`config.mk`:
```
export PLATFORM = asap7
export DESIGN_NAME = fpaddsub_prealign_stage
export DESIGN_NICKNAME = d
export VERILOG_FILES = /design/src/rtl/fpaddsub_prealign_stage.sv
export SDC_FILE = /design/constraint.sdc
export NUM_CORES = 1
export LEC_CHECK = 0
export BUFFER_PORTS_ARGS = -buffer_cell BUFx4_ASAP7_75t_R
export CAP_MARGIN = 20
export CORE_MARGIN = 1
export CORE_UTILIZATION = 64
export CORNER = TC
export DETAILED_ROUTE_END_ITERATION = 6
export GPL_TIMING_DRIVEN = 0
export PLACE_DENSITY = 0.95
export SLEW_MARGIN = 20
export SYNTH_ARGS = -nofsm -noshare
export SYNTH_HDL_FRONTEND = slang
export SYNTH_SLANG_ARGS = --single-unit
```
`constraint.sdc`:
```
# times in ps, capacitances in fF
create_clock -name clk -period 639 [get_ports clk]
set_input_delay 95.85 -clock clk [delete_from_list [all_inputs] [get_ports clk]]
set_output_delay 95.85 -clock clk [all_outputs]
set_load 0.5 [all_outputs]
```
`src/rtl/fpaddsub_prealign_stage.sv`:
```
// Two-stage binary32 add/sub front end: unpack, magnitude ordering, then alignment of the smaller mantissa with G/R/S.
// Subnormal operands are kept when FPADDSUB_DENORM_EN is defined; otherwise they are flushed to signed zero.
module fpaddsub_prealign_stage (
  input  logic        clk,
  input  logic        rst_n,
  input  logic        in_valid,
  output logic        in_ready,
  input  logic [31:0] A,
  input  logic [31:0] B,
  input  logic        CtrlIn,
  output logic        out_valid,
  input  logic        out_ready,
  output logic        Sa,
  output logic        Sb,
  output logic        Ctrl,
  output logic        MaxAB,
  output logic [4:0]  InputExc,
  output logic [7:0]  ExpMax,
  output logic [23:0] MaxM,
  output logic [26:0] MinM
);

  logic        vld_p1, vld_p2, adv2;
  logic [7:0]  expA, expB, effExpA, effExpB;
  logic [22:0] fracA, fracB;
  logic [23:0] mantA, mantB;
  logic [30:0] magA, magB;
  logic        bIsMax, infA, infB, nanA, nanB;
  logic [4:0]  excC;

  logic        sa_p1, sb_p1, ctrl_p1, maxAB_p1;
  logic [4:0]  exc_p1;
  logic [7:0]  expMax_p1, expDiff_p1;
  logic [23:0] maxM_p1, minM_p1;

  // Right shift of {m, G, R, S} by d; everything shifted past S is folded into S.
  function automatic logic [26:0] alignMin(input logic [23:0] m, input logic [7:0] d);
    logic [26:0] v, shifted, mask;
    v       = {m, 3'b000};
    shifted = '0;
    mask    = '0;
    if (d >= 8'd27) begin
      alignMin = {26'd0, |m};
    end else begin
      shifted  = v >> d;
      mask     = (27'd1 << d) - 27'd1;
      alignMin = {shifted[26:1], shifted[0] | (|(v & mask))};
    end
  endfunction

  assign adv2      = ~vld_p2 | out_ready;
  assign in_ready  = ~vld_p1 | adv2;
  assign out_valid = vld_p2;

  assign expA = A[30:23];
  assign expB = B[30:23];

`ifdef FPADDSUB_DENORM_EN
  assign fracA = A[22:0];
  assign fracB = B[22:0];
`else
  assign fracA = (expA == 8'd0) ? 23'd0 : A[22:0];
  assign fracB = (expB == 8'd0) ? 23'd0 : B[22:0];
`endif

  assign mantA   = {expA != 8'd0, fracA};
  assign mantB   = {expB != 8'd0, fracB};
  assign effExpA = (expA == 8'd0) ? 8'd1 : expA;
  assign effExpB = (expB == 8'd0) ? 8'd1 : expB;
  assign magA    = {expA, fracA};
  assign magB    = {expB, fracB};
  assign bIsMax  = magB > magA;

  // Exception classification looks at the raw fields, independent of flushing.
  assign infA = (expA == 8'hFF) && (A[22:0] == 23'd0);
  assign nanA = (expA == 8'hFF) && (A[22:0] != 23'd0);
  assign infB = (expB == 8'hFF) && (B[22:0] == 23'd0);
  assign nanB = (expB == 8'hFF) && (B[22:0] != 23'd0);
  assign excC = {nanB | (infA & infB & (A[31] ^ B[31] ^ CtrlIn)),
                 nanA, infB, infA, infA | infB | nanA | nanB};

  always_ff @(posedge clk or negedge rst_n) begin
    if (!rst_n) begin
      vld_p1 <= 1'b0;
      vld_p2 <= 1'b0;
    end else begin
      if (in_ready) vld_p1 <= in_valid;
      if (adv2)     vld_p2 <= vld_p1;
    end
  end

  // Stage 1: unpack and order operands by magnitude
  always_ff @(posedge clk) begin
    if (in_valid && in_ready) begin
      sa_p1    <= A[31];
      sb_p1    <= B[31];
      ctrl_p1  <= CtrlIn;
      maxAB_p1 <= bIsMax;
      exc_p1   <= excC;
      if (bIsMax) begin
        expMax_p1  <= expB;
        maxM_p1    <= mantB;
        minM_p1    <= mantA;
        expDiff_p1 <= effExpB - effExpA;
      end else begin
        expMax_p1  <= expA;
        maxM_p1    <= mantA;
        minM_p1    <= mantB;
        expDiff_p1 <= effExpA - effExpB;
      end
    end
  end

  // Stage 2: align the smaller mantissa
  always_ff @(posedge clk or negedge rst_n) begin
    if (!rst_n) begin
      Sa       <= 1'b0;
      Sb       <= 1'b0;
      Ctrl     <= 1'b0;
      MaxAB    <= 1'b0;
      InputExc <= 5'd0;
      ExpMax   <= 8'd0;
      MaxM     <= 24'd0;
      MinM     <= 27'd0;
    end else if (vld_p1 && adv2) begin
      Sa       <= sa_p1;
      Sb       <= sb_p1;
      Ctrl     <= ctrl_p1;
      MaxAB    <= maxAB_p1;
      InputExc <= exc_p1;
      ExpMax   <= expMax_p1;
      MaxM     <= maxM_p1;
      MinM     <= alignMin(minM_p1, expDiff_p1);
    end
  end

endmodule

```
==> flow_metrics.py, run 1 <==
metrics = {
    "run_status": {
        "status": "complete, no violations",
    },
    "pwr": {
        "pwr-share-seq_pct": 34.0,
        "power_frac_comb_pct": 39.8,
        "clkPwrFrac_pct": 26.2,
        "power.density_mw_per_mm2": 5950,
        "p_sw_mw": 0.362,
        "p_sw_share_pct": 35.7,
        "p_leak_nw": 136,
        "p_int_mw": 0.653,
        "ir_worst_vdd_mv": 2.59,
    },
    "floorplan": {
        "start_util_pct": 65.1,
        "num_io_pins": 139,
        "num_rows": 55,
        "die_h_um": 17.0,
        "dieArea_sq_um": 290,
        "die-width_um": 17.0,
        "core_sq_um": 222,
    },
    "global_routing": {
        "grt_max_degree": 71,
        "globalRouteOverflowTotal": 0,
        "grt_pass1_vias": 11181,
        "grtUsageTotal_pct": 15.5,
        "grt_pass1_wl_um": 5760,
    },
    "critical_path": {
        "startpoint_type": "input pin",
        "reg2reg_depth": 10,
        "worstPathMaxFanout": 10,
        "worstPathArrival_ps": 521,
        "worstPathRequired_ps": 704,
        "end_kind": "flip-flop",
        "path_class": "input pin to flip-flop",
    },
    "finish": {
        "utilization_pct": 76.8,
        "mostFrequentLayoutCells": "INVx1, BUFx4, OA21x2",
        "final_area_sq_um": 171,
        "final_common_cell": "INVx1",
        "fillers": 1027,
        "syn_to_final_growth_pct": 18.0,
        "num_antenna_cells": 0,
        "drive_above_1_share_pct": 38.1,
        "layout.nets": 1428,
    },
    "drt": {
        "viasPerCell": 8.36,
        "drt-initial-drc-count": 435,
        "wire_per_inst_um": 2.50,
        "ant_nets": 0,
        "wl_m2_um": 1080,
        "dr.pass1.iters": 4,
        "drc_errors": 0,
        "vias": 12384,
        "wl_m3_um": 1860,
        "route.m4.wl_um": 599,
        "drt_wl_total_um": 3700,
    },
    "yosys": {
        "synth_async_sr_flop_share_pct": 49.0,
        "netlist_area_sq_um": 145,
        "synthesis.instances": 1142,
        "ys.flop_type": "DFFHQNx1",
        "syn_area_per_cell_sq_um": 0.127,
        "ys_seq_area_share_pct": 33.1,
        "synth_area_leader_cell": "DFFASRHQNx1",
        "synth_top_area_share_pct": 18.3,
        "synth_warnings": 1,
        "synth.area.top_cells": "DFFASRHQNx1, DFFHQNx1, OA21x2",
        "yosys.cell_types.count": 49,
        "ys_ff_latch": 143,
    },
    "clocking": {
        "cts_tree": "built",
        "clk_pin_slew_ps": 19,
        "cts_resized": 0,
        "clockBufferDepth": 2,
        "htreeDepth": 4,
        "cts_sinks": 143,
        "ctsHoldBuffers": 0,
        "cts_buffers": 17,
        "clock_tree.root_cell": "BUFx4",
        "insertion_delay_ps": 85,
        "cts_setup_buffers": 0,
    },
    "worst_hold_path": {
        "hp-class": "input pin to asynchronous set/reset pin",
    },
    "timing": {
        "finalSetupTns_ps": 0,
        "setup_viol_count_final": 0,
        "finalCritPeriodShare_pct": 71.4,
        "relSlewSlack_pct": 18.3,
        "rsz0062_at_grt": "false",
        "drv_slew": 0,
        "fmax_ghz": 2.19,
        "whs_ps": 17.0,
        "worst_slew_pin_slew_ps": 262,
        "finalHoldViolations": 0,
        "finalCriticalPeriod_ps": 456,
        "skew_ps": 5.89,
    },
    "placement": {
        "port_buffers": 129,
        "place.gp.congestion": 0.649,
        "dp_hpwl_um": 2900,
        "dpl_cell_area_sq_um": 164,
    },
    "run": {
        "cap_viol_max_count": 0,
    },
}
-- registers in the layout (all words and copies together), names as in the netlist, 5 cells and up --
register and cells:
ExpMax 8, InputExc 5, MaxM 24, MinM 27, exc_p1 5, expDiff_p1 8, expMax_p1 8, maxM_p1 24
minM_p1 24
-- cell usage after synthesis (20+ instances only) --
master	n
AND3x1	69
AO222x2	20
AO21x1	77
NOR2x1	52
DFFHQNx1	73
DFFASRHQNx1	70
INVx1	137
OA211x2	36
AND2x2	64
AO22x1	22
OA21x2	88
AO32x1	27
BUFx2	66
OR3x1	26
AO221x1	40
OAI21x1	28
NAND2x1	80
OR2x2	23
-- per-layer routing --
metal  global-route usage, %  share of wire [%]  up-vias
M2                      34.0                 29     6464
M6                         0                  0        0
M7                         0                  0        -
M5                      4.63                4.6        2
M1                         -                  -     4449
M3                      32.4                 50     1305
M4                      4.74                 16      164
-- worst max-delay path: stages --
cell     delay [ps]
BUFx4            28
OR4x1            44
BUFx3            31
BUFx4f           31
OA21x2           32
AO32x1           32
AO32x1           30
AO32x1           34
NOR2x1           17
AND3x1           33
OA21x2           37
BUFx2            36
AO221x1          35
-- cell type report --
| class | instances | area, sq um | share of cell area (%) |
|---|---|---|---|
| inverters | 137 | 5.99 | 3.51 |
| plain buffers | 91 | 8.14 | 4.77 |
| clock inverters | 13 | 2.67 | 1.56 |
| flip-flops and latches | 143 | 47.8 | 28.0 |
| tie cells | 70 | 3.06 | 1.79 |
| clock buffers | 19 | 3.92 | 2.30 |
| well taps | 110 | 3.21 | 1.88 |
| repair buffers | 129 | 13.2 | 7.72 |
| multi-input cells | 770 | 82.7 | 48.4 |
-- through the flow --
step	setup WS [ps]	instances	power (mW)
floorplan	162	1211	0.647
global placement	109	1450	0.741
detailed placement	107	1450	0.748
CTS	193	1482	1.01
global route	180	1482	1.04
finish	183	1482	1.02
-- cells by family after synthesis --
logic type	share of synthesized area, %
DFF	33.1
adders and majority gates	0.635
and+or+nand+nor	23.4
xor gates and xnor gates	1.66
AOI/OAI and AO/OA	31.5
buffers and inverters	9.77
other	0.0302
-- power groups by stage --
| stage | Clock, mW | Combinational, mW | Sequential, mW |
|---|---|---|---|
| after global routing | 0.274 | 0.418 | 0.347 |
| after detailed placement | 0 | 0.397 | 0.351 |
| after CTS | 0.264 | 0.399 | 0.345 |
| after floorplan | 0 | 0.302 | 0.345 |
| after global placement | 0 | 0.391 | 0.351 |
| final | 0.266 | 0.404 | 0.345 |
-- worst paths after layout --
check	end	slack (ps)	startpoint
max	maxM_p1[15]	183	B[24]
min	MaxM[5]	17	rst_n
max reg2reg	MinM[2]	270	expDiff_p1[0]
min reg2reg	exc_p1[2]	55	exc_p1[2]
min in group clk	out_valid	27	out_ready
max in group asynchronous	ExpMax[6]	526	rst_n
Note: power is estimated with default switching activity, not from simulation.
==> inputs of run 2 (changes only) <==
--- a/config.mk
+++ b/config.mk
@@ -8,11 +8,11 @@
 export BUFFER_PORTS_ARGS = -buffer_cell BUFx4_ASAP7_75t_R
 export CAP_MARGIN = 20
 export CORE_MARGIN = 1
-export CORE_UTILIZATION = 64
+export CORE_UTILIZATION = 60
 export CORNER = TC
 export DETAILED_ROUTE_END_ITERATION = 6
 export GPL_TIMING_DRIVEN = 0
-export PLACE_DENSITY = 0.95
+export PLACE_DENSITY = 0.94
 export SLEW_MARGIN = 20
 export SYNTH_ARGS = -nofsm -noshare
 export SYNTH_HDL_FRONTEND = slang
==> constraint.sdc (replaced) <==
# times in ps, capacitances in fF
create_clock -name clk -period 450 [get_ports clk]
set_input_delay 67.5 -clock clk [delete_from_list [all_inputs] [get_ports clk]]
set_output_delay 67.5 -clock clk [all_outputs]
set_load 0.5 [all_outputs]
==> flow_metrics.py, run 2 (synthesized netlist as in run 1, its figures left out) <==
metrics = {
    "timing": {
        "worst_slew_pin_slew_ps": 218,
        "finalSetupTns_ps": 0,
        "whs_ps": -2.18,
        "rsz0062_at_grt": "false",
        "drv_slew": 0,
        "fmax_ghz": 2.37,
        "setup_ws_ps": 27.3,
        "finalCritPeriodShare_pct": 93.9,
        "finalHoldViolations": 1,
        "relSlewSlack_pct": 32.0,
        "skew_ps": 6.10,
        "setup_viol_count_final": 0,
        "finalCriticalPeriod_ps": 423,
    },
    "finish": {
        "largest_reg_flops": 27,
        "num_antenna_cells": 0,
        "layout.nets": 1429,
        "utilization_pct": 71.5,
        "final_common_cell": "INVx1",
        "top_register": "MinM",
        "drive_above_1_share_pct": 38.2,
        "syn_to_final_growth_pct": 17.8,
        "mostFrequentLayoutCells": "INVx1, BUFx4, OA21x2",
    },
    "floorplan": {
        "core_sq_um": 239,
        "num_rows": 57,
        "num_io_pins": 139,
        "start_util_pct": 60.7,
        "die-width_um": 17.5,
        "dieArea_sq_um": 307,
        "die_h_um": 17.5,
    },
    "worst_hold_path": {
        "hp-class": "input pin to asynchronous set/reset pin",
    },
    "drt": {
        "wire_per_inst_um": 2.45,
        "vias": 12221,
        "ant_nets": 0,
        "dr.pass1.iters": 4,
        "viasPerCell": 8.22,
        "drt-initial-drc-count": 485,
        "drc_errors": 0,
        "drt_wl_total_um": 3650,
    },
    "critical_path": {
        "worstPathRequired_ps": 517,
        "worstPathMaxFanout": 10,
        "end_kind": "flip-flop",
        "worstPathArrival_ps": 490,
        "worst-r2r-setup-slack_ps": 82,
        "path_class": "input pin to flip-flop",
        "startpoint_type": "input pin",
    },
    "pwr": {
        "ir_worst_vdd_mv": 3.64,
        "finalPower_mw": 1.46,
        "p_leak_nw": 137,
        "power.density_mw_per_mm2": 8580,
    },
    "clocking": {
        "cts_resized": 0,
        "cts_setup_buffers": 0,
        "ctsHoldBuffers": 1,
        "insertion_delay_ps": 87,
        "clk_pin_slew_ps": 16,
        "cts_sinks": 143,
        "clock_tree.root_cell": "BUFx4",
        "htreeDepth": 4,
        "cts_buffers": 17,
        "clockBufferDepth": 2,
        "cts_tree": "built",
    },
    "run_status": {
        "status": "finished, violations left",
        "violations": "hold timing",
    },
    "global_routing": {
        "grt_pass1_vias": 10980,
        "globalRouteOverflowTotal": 0,
        "grt_pass1_wl_um": 5620,
        "grtUsageTotal_pct": 14.3,
        "grt_max_degree": 71,
    },
    "placement": {
        "port_buffers": 129,
        "dp_hpwl_um": 2900,
        "place.gp.congestion": 0.652,
        "place_ws_ps": -53.6,
    },
    "run": {
        "cap_viol_max_count": 0,
    },
}
-- run 2: changes by cell type in the layout (fill, tap and decap cells not counted) --
cell | previous run | this run
INVx4 | 2 | 1
BUFx8 | 0 | 1
BUFx2 | 66 | 67
BUFx10 | 16 | 17
BUFx24 | 1 | 2
INVx3 | 1 | 2
INVx5 | 2 | 1
INVx6 | 2 | 4
CKINVDCx5p33 | 4 | 1
CKINVDCx6p67 | 2 | 1
-- run 2: area by class of cell --
| class | instances | area (sq um) |
|---|---|---|
| multi-input combinational | 770 | 82.7 |
| fill | 1089 | 68.1 |
| sequential | 143 | 47.8 |
| timing repair buffer | 130 | 13.2 |
| buffer | 91 | 8.14 |
| inverter | 137 | 5.99 |
| clock buffer | 22 | 4.74 |
| tap | 114 | 3.32 |
| tie | 70 | 3.06 |
| clock inverter | 10 | 1.47 |
-- run 2: path summary, 6_finish.rpt --
kind	startpoint	endpoint	cells past startpoint
worst max-delay path	B[24]	maxM_p1[3]	13
worst min-delay path	rst_n	Ctrl	1
worst max register to register	expDiff_p1[0]	MinM[3]	9
worst min register to register	exc_p1[2]	exc_p1[2]	1
max in group asynchronous	rst_n	MaxM[6]	1
min in group clk	A[28]	expMax_p1[5]	2
-- run 2: where the power goes --
part	leakage [nW]	total, mW	switching, mW	internal (mW)
clock network	8.46	0.401	0.167	0.234
registers	28.6	0.491	0.0494	0.441
logic	100	0.571	0.285	0.286
total	137	1.46	0.501	0.962
-- run 2: metrics by stage --
stage,area (sq um),instances
3_3_place_gp,164,1454
6_report,170,1487
3_5_place_dp,164,1454
5_1_grt,170,1487
2_1_floorplan,148,1211
4_1_cts,170,1487
-- run 2: per-layer routing --
metal  part of all wire [%]  wire length [um]  track usage, %  up-vias
M6                        0                 0               0        0
M3                       49              1810            29.8     1223
M4                       16               586            4.36      173
M5                      4.7               170            4.26        2
M1                        -                 -               -     4451
M7                        0                 0               0        -
M2                       30              1090            31.4     6372
-- run 2: worst max-delay path, stage by stage --
cell and delay, ps:
BUFx4 28, OR4x1 44, BUFx3 31, BUFx4f 31, OA21x2 32, AO32x1 32, AO32x1 29, AO32x1 33
NOR2x1 17, AND3x1 33, OA21x2 36, BUFx2 35, AO221x2 36
==> inputs of run 3 (changes only) <==
--- a/config.mk
+++ b/config.mk
@@ -7,12 +7,11 @@
 export LEC_CHECK = 0
 export BUFFER_PORTS_ARGS = -buffer_cell BUFx4_ASAP7_75t_R
 export CAP_MARGIN = 20
-export CORE_MARGIN = 1
-export CORE_UTILIZATION = 60
+export CORE_UTILIZATION = 47
 export CORNER = TC
 export DETAILED_ROUTE_END_ITERATION = 6
 export GPL_TIMING_DRIVEN = 0
-export PLACE_DENSITY = 0.94
+export PLACE_DENSITY = 0.79
 export SLEW_MARGIN = 20
 export SYNTH_ARGS = -nofsm -noshare
 export SYNTH_HDL_FRONTEND = slang
==> flow_metrics.py, run 3 (synthesized netlist as in run 1, its figures left out) <==
metrics = {
    "run_status": {
        "status": "complete, no violations",
    },
    "clocking": {
        "cts_setup_buffers": 0,
        "clockBufferDepth": 2,
        "cts_sinks": 143,
        "insertion_delay_ps": 86,
        "cts_tree": "built",
        "htreeDepth": 4,
        "cts_buffers": 17,
        "clk_pin_slew_ps": 16,
        "clock_tree.root_cell": "BUFx4",
        "cts_resized": 0,
    },
    "drt": {
        "vias": 12030,
        "dr.pass1.iters": 4,
        "wl_m2_um": 1320,
        "ant_nets": 0,
        "wire_per_inst_um": 2.52,
        "drt_wl_total_um": 3790,
        "viasPerCell": 8.01,
        "route.m4.wl_um": 432,
        "top_layer_used": "M5",
        "wl_m3_um": 1890,
        "drt-initial-drc-count": 365,
        "drc_errors": 0,
    },
    "floorplan": {
        "dieArea_sq_um": 382,
        "num_io_pins": 139,
        "core_sq_um": 302,
        "num_rows": 64,
        "start_util_pct": 47.8,
        "die-width_um": 19.5,
        "die_h_um": 19.5,
    },
    "pwr": {
        "power.density_mw_per_mm2": 8620,
        "ir_worst_vdd_mv": 3.40,
        "finalPower_mw": 1.47,
        "p_leak_nw": 137,
    },
    "timing": {
        "rsz0062_at_grt": "false",
        "skew_ps": 5.42,
        "finalHoldViolations": 0,
        "worst_slew_pin_slew_ps": 245,
        "setup_viol_count_final": 0,
        "whs_ps": 10.2,
        "finalCritPeriodShare_pct": 94.7,
        "drv_slew": 0,
        "fmax_ghz": 2.35,
        "relSlewSlack_pct": 23.4,
        "finalCriticalPeriod_ps": 426,
    },
    "finish": {
        "final_common_cell": "INVx1",
        "num_antenna_cells": 0,
        "mostFrequentLayoutCells": "INVx1, BUFx4, OA21x2",
        "top_register": "MinM",
        "largest_reg_flops": 27,
        "drive_above_1_share_pct": 38.2,
        "fillers": 1600,
        "syn_to_final_growth_pct": 17.9,
        "layout.nets": 1430,
    },
    "global_routing": {
        "grt_pass1_vias": 10775,
        "globalRouteOverflowTotal": 0,
        "grtUsageTotal_pct": 11.8,
        "grt_max_degree": 71,
        "grt_pass1_wl_um": 5740,
    },
    "critical_path": {
        "worstPathArrival_ps": 492,
        "startpoint_type": "input pin",
        "end_kind": "flip-flop",
        "worstPathRequired_ps": 516,
        "path_class": "input pin to flip-flop",
        "worstPathMaxFanout": 10,
    },
    "placement": {
        "place.gp.congestion": 0.634,
        "dp_hpwl_um": 3040,
        "port_buffers": 129,
    },
    "run": {
        "cap_viol_max_count": 0,
    },
    "worst_hold_path": {
        "hp-class": "input pin to flip-flop",
    },
}
run 3: changes by cell type in the layout (fill, tap and decap cells not counted), sizes merged:
cell     delta
INV         -3
CKINVDC     -2
BUF         +6
run 3: final timing paths:
kind	start	to	slack [ps]	depth (start not counted)
min reg2reg	exc_p1[2]	exc_p1[2]	56	1
min in group asynchronous	rst_n	MaxM[7]	12	2
max	B[24]	maxM_p1[3]	24	13
max in group asynchronous	rst_n	ExpMax[1]	350	2
min	A[28]	expMax_p1[5]	10	2
max reg2reg	expDiff_p1[0]	MinM[2]	78	10
run 3: metrics by stage:
| step | setup WS [ps] | cell area, sq um | setup TNS [ps] | utilization (%) | instances |
|---|---|---|---|---|---|
| after floorplan | 1.83 | 148 | 0 | - | 1211 |
| after global placement | -53.9 | 165 | -2625 | 54.4 | 1468 |
| after detailed placement | -56.1 | 165 | -2747 | 54.4 | 1468 |
| after CTS | 34.1 | 171 | 0 | 56.4 | 1502 |
| after global routing | 23.9 | 171 | 0 | 56.4 | 1502 |
| final | 24.0 | 171 | 0 | 56.4 | 1502 |
run 3: cell type report:
class                           count  area (sq um)  share of cell area, %
Buffer                             91          8.14                   4.77
Tap cell                          128          3.73                   2.19
Clock buffer                       27          5.39                   3.16
Multi-Input combinational cell    770          82.7                   48.5
Inverter                          137          5.99                   3.51
Sequential cell                   143          47.8                   28.0
Timing Repair Buffer              131          13.3                   7.80
Clock inverter                      5         0.467                  0.274
Tie cell                           70          3.06                   1.79
run 3: report_power, final:
group	switching, mW	leakage, nW	internal (mW)
sequential	0.0489	28.6	0.442
combinational	0.286	100	0.287
clock	0.153	8.58	0.253
run 3: repair_timing:
item,CTS,global route
endpoints found under the hold margin,3,0
hold buffers,2,0
endpoints found under the setup margin,0,0
run 3: worst max-delay path, cell delays in order:
cell,delay [ps]
BUFx4,28
OR4x1,44
BUFx3,31
BUFx4f,31
OA21x2,32
AO32x1,31
AO32x1,29
AO32x1,34
NOR2x1,18
AND3x1,33
OA21x2,36
BUFx2,35
AO221x2,36
run 3: routing by layer:
metal | vias to the layer above | global-route usage, %
M2 | 6473 | 26.7
M7 | - | 0
M5 | 0 | 3.59
M6 | 0 | 0
M3 | 972 | 24.5
M1 | 4453 | -
M4 | 132 | 2.51
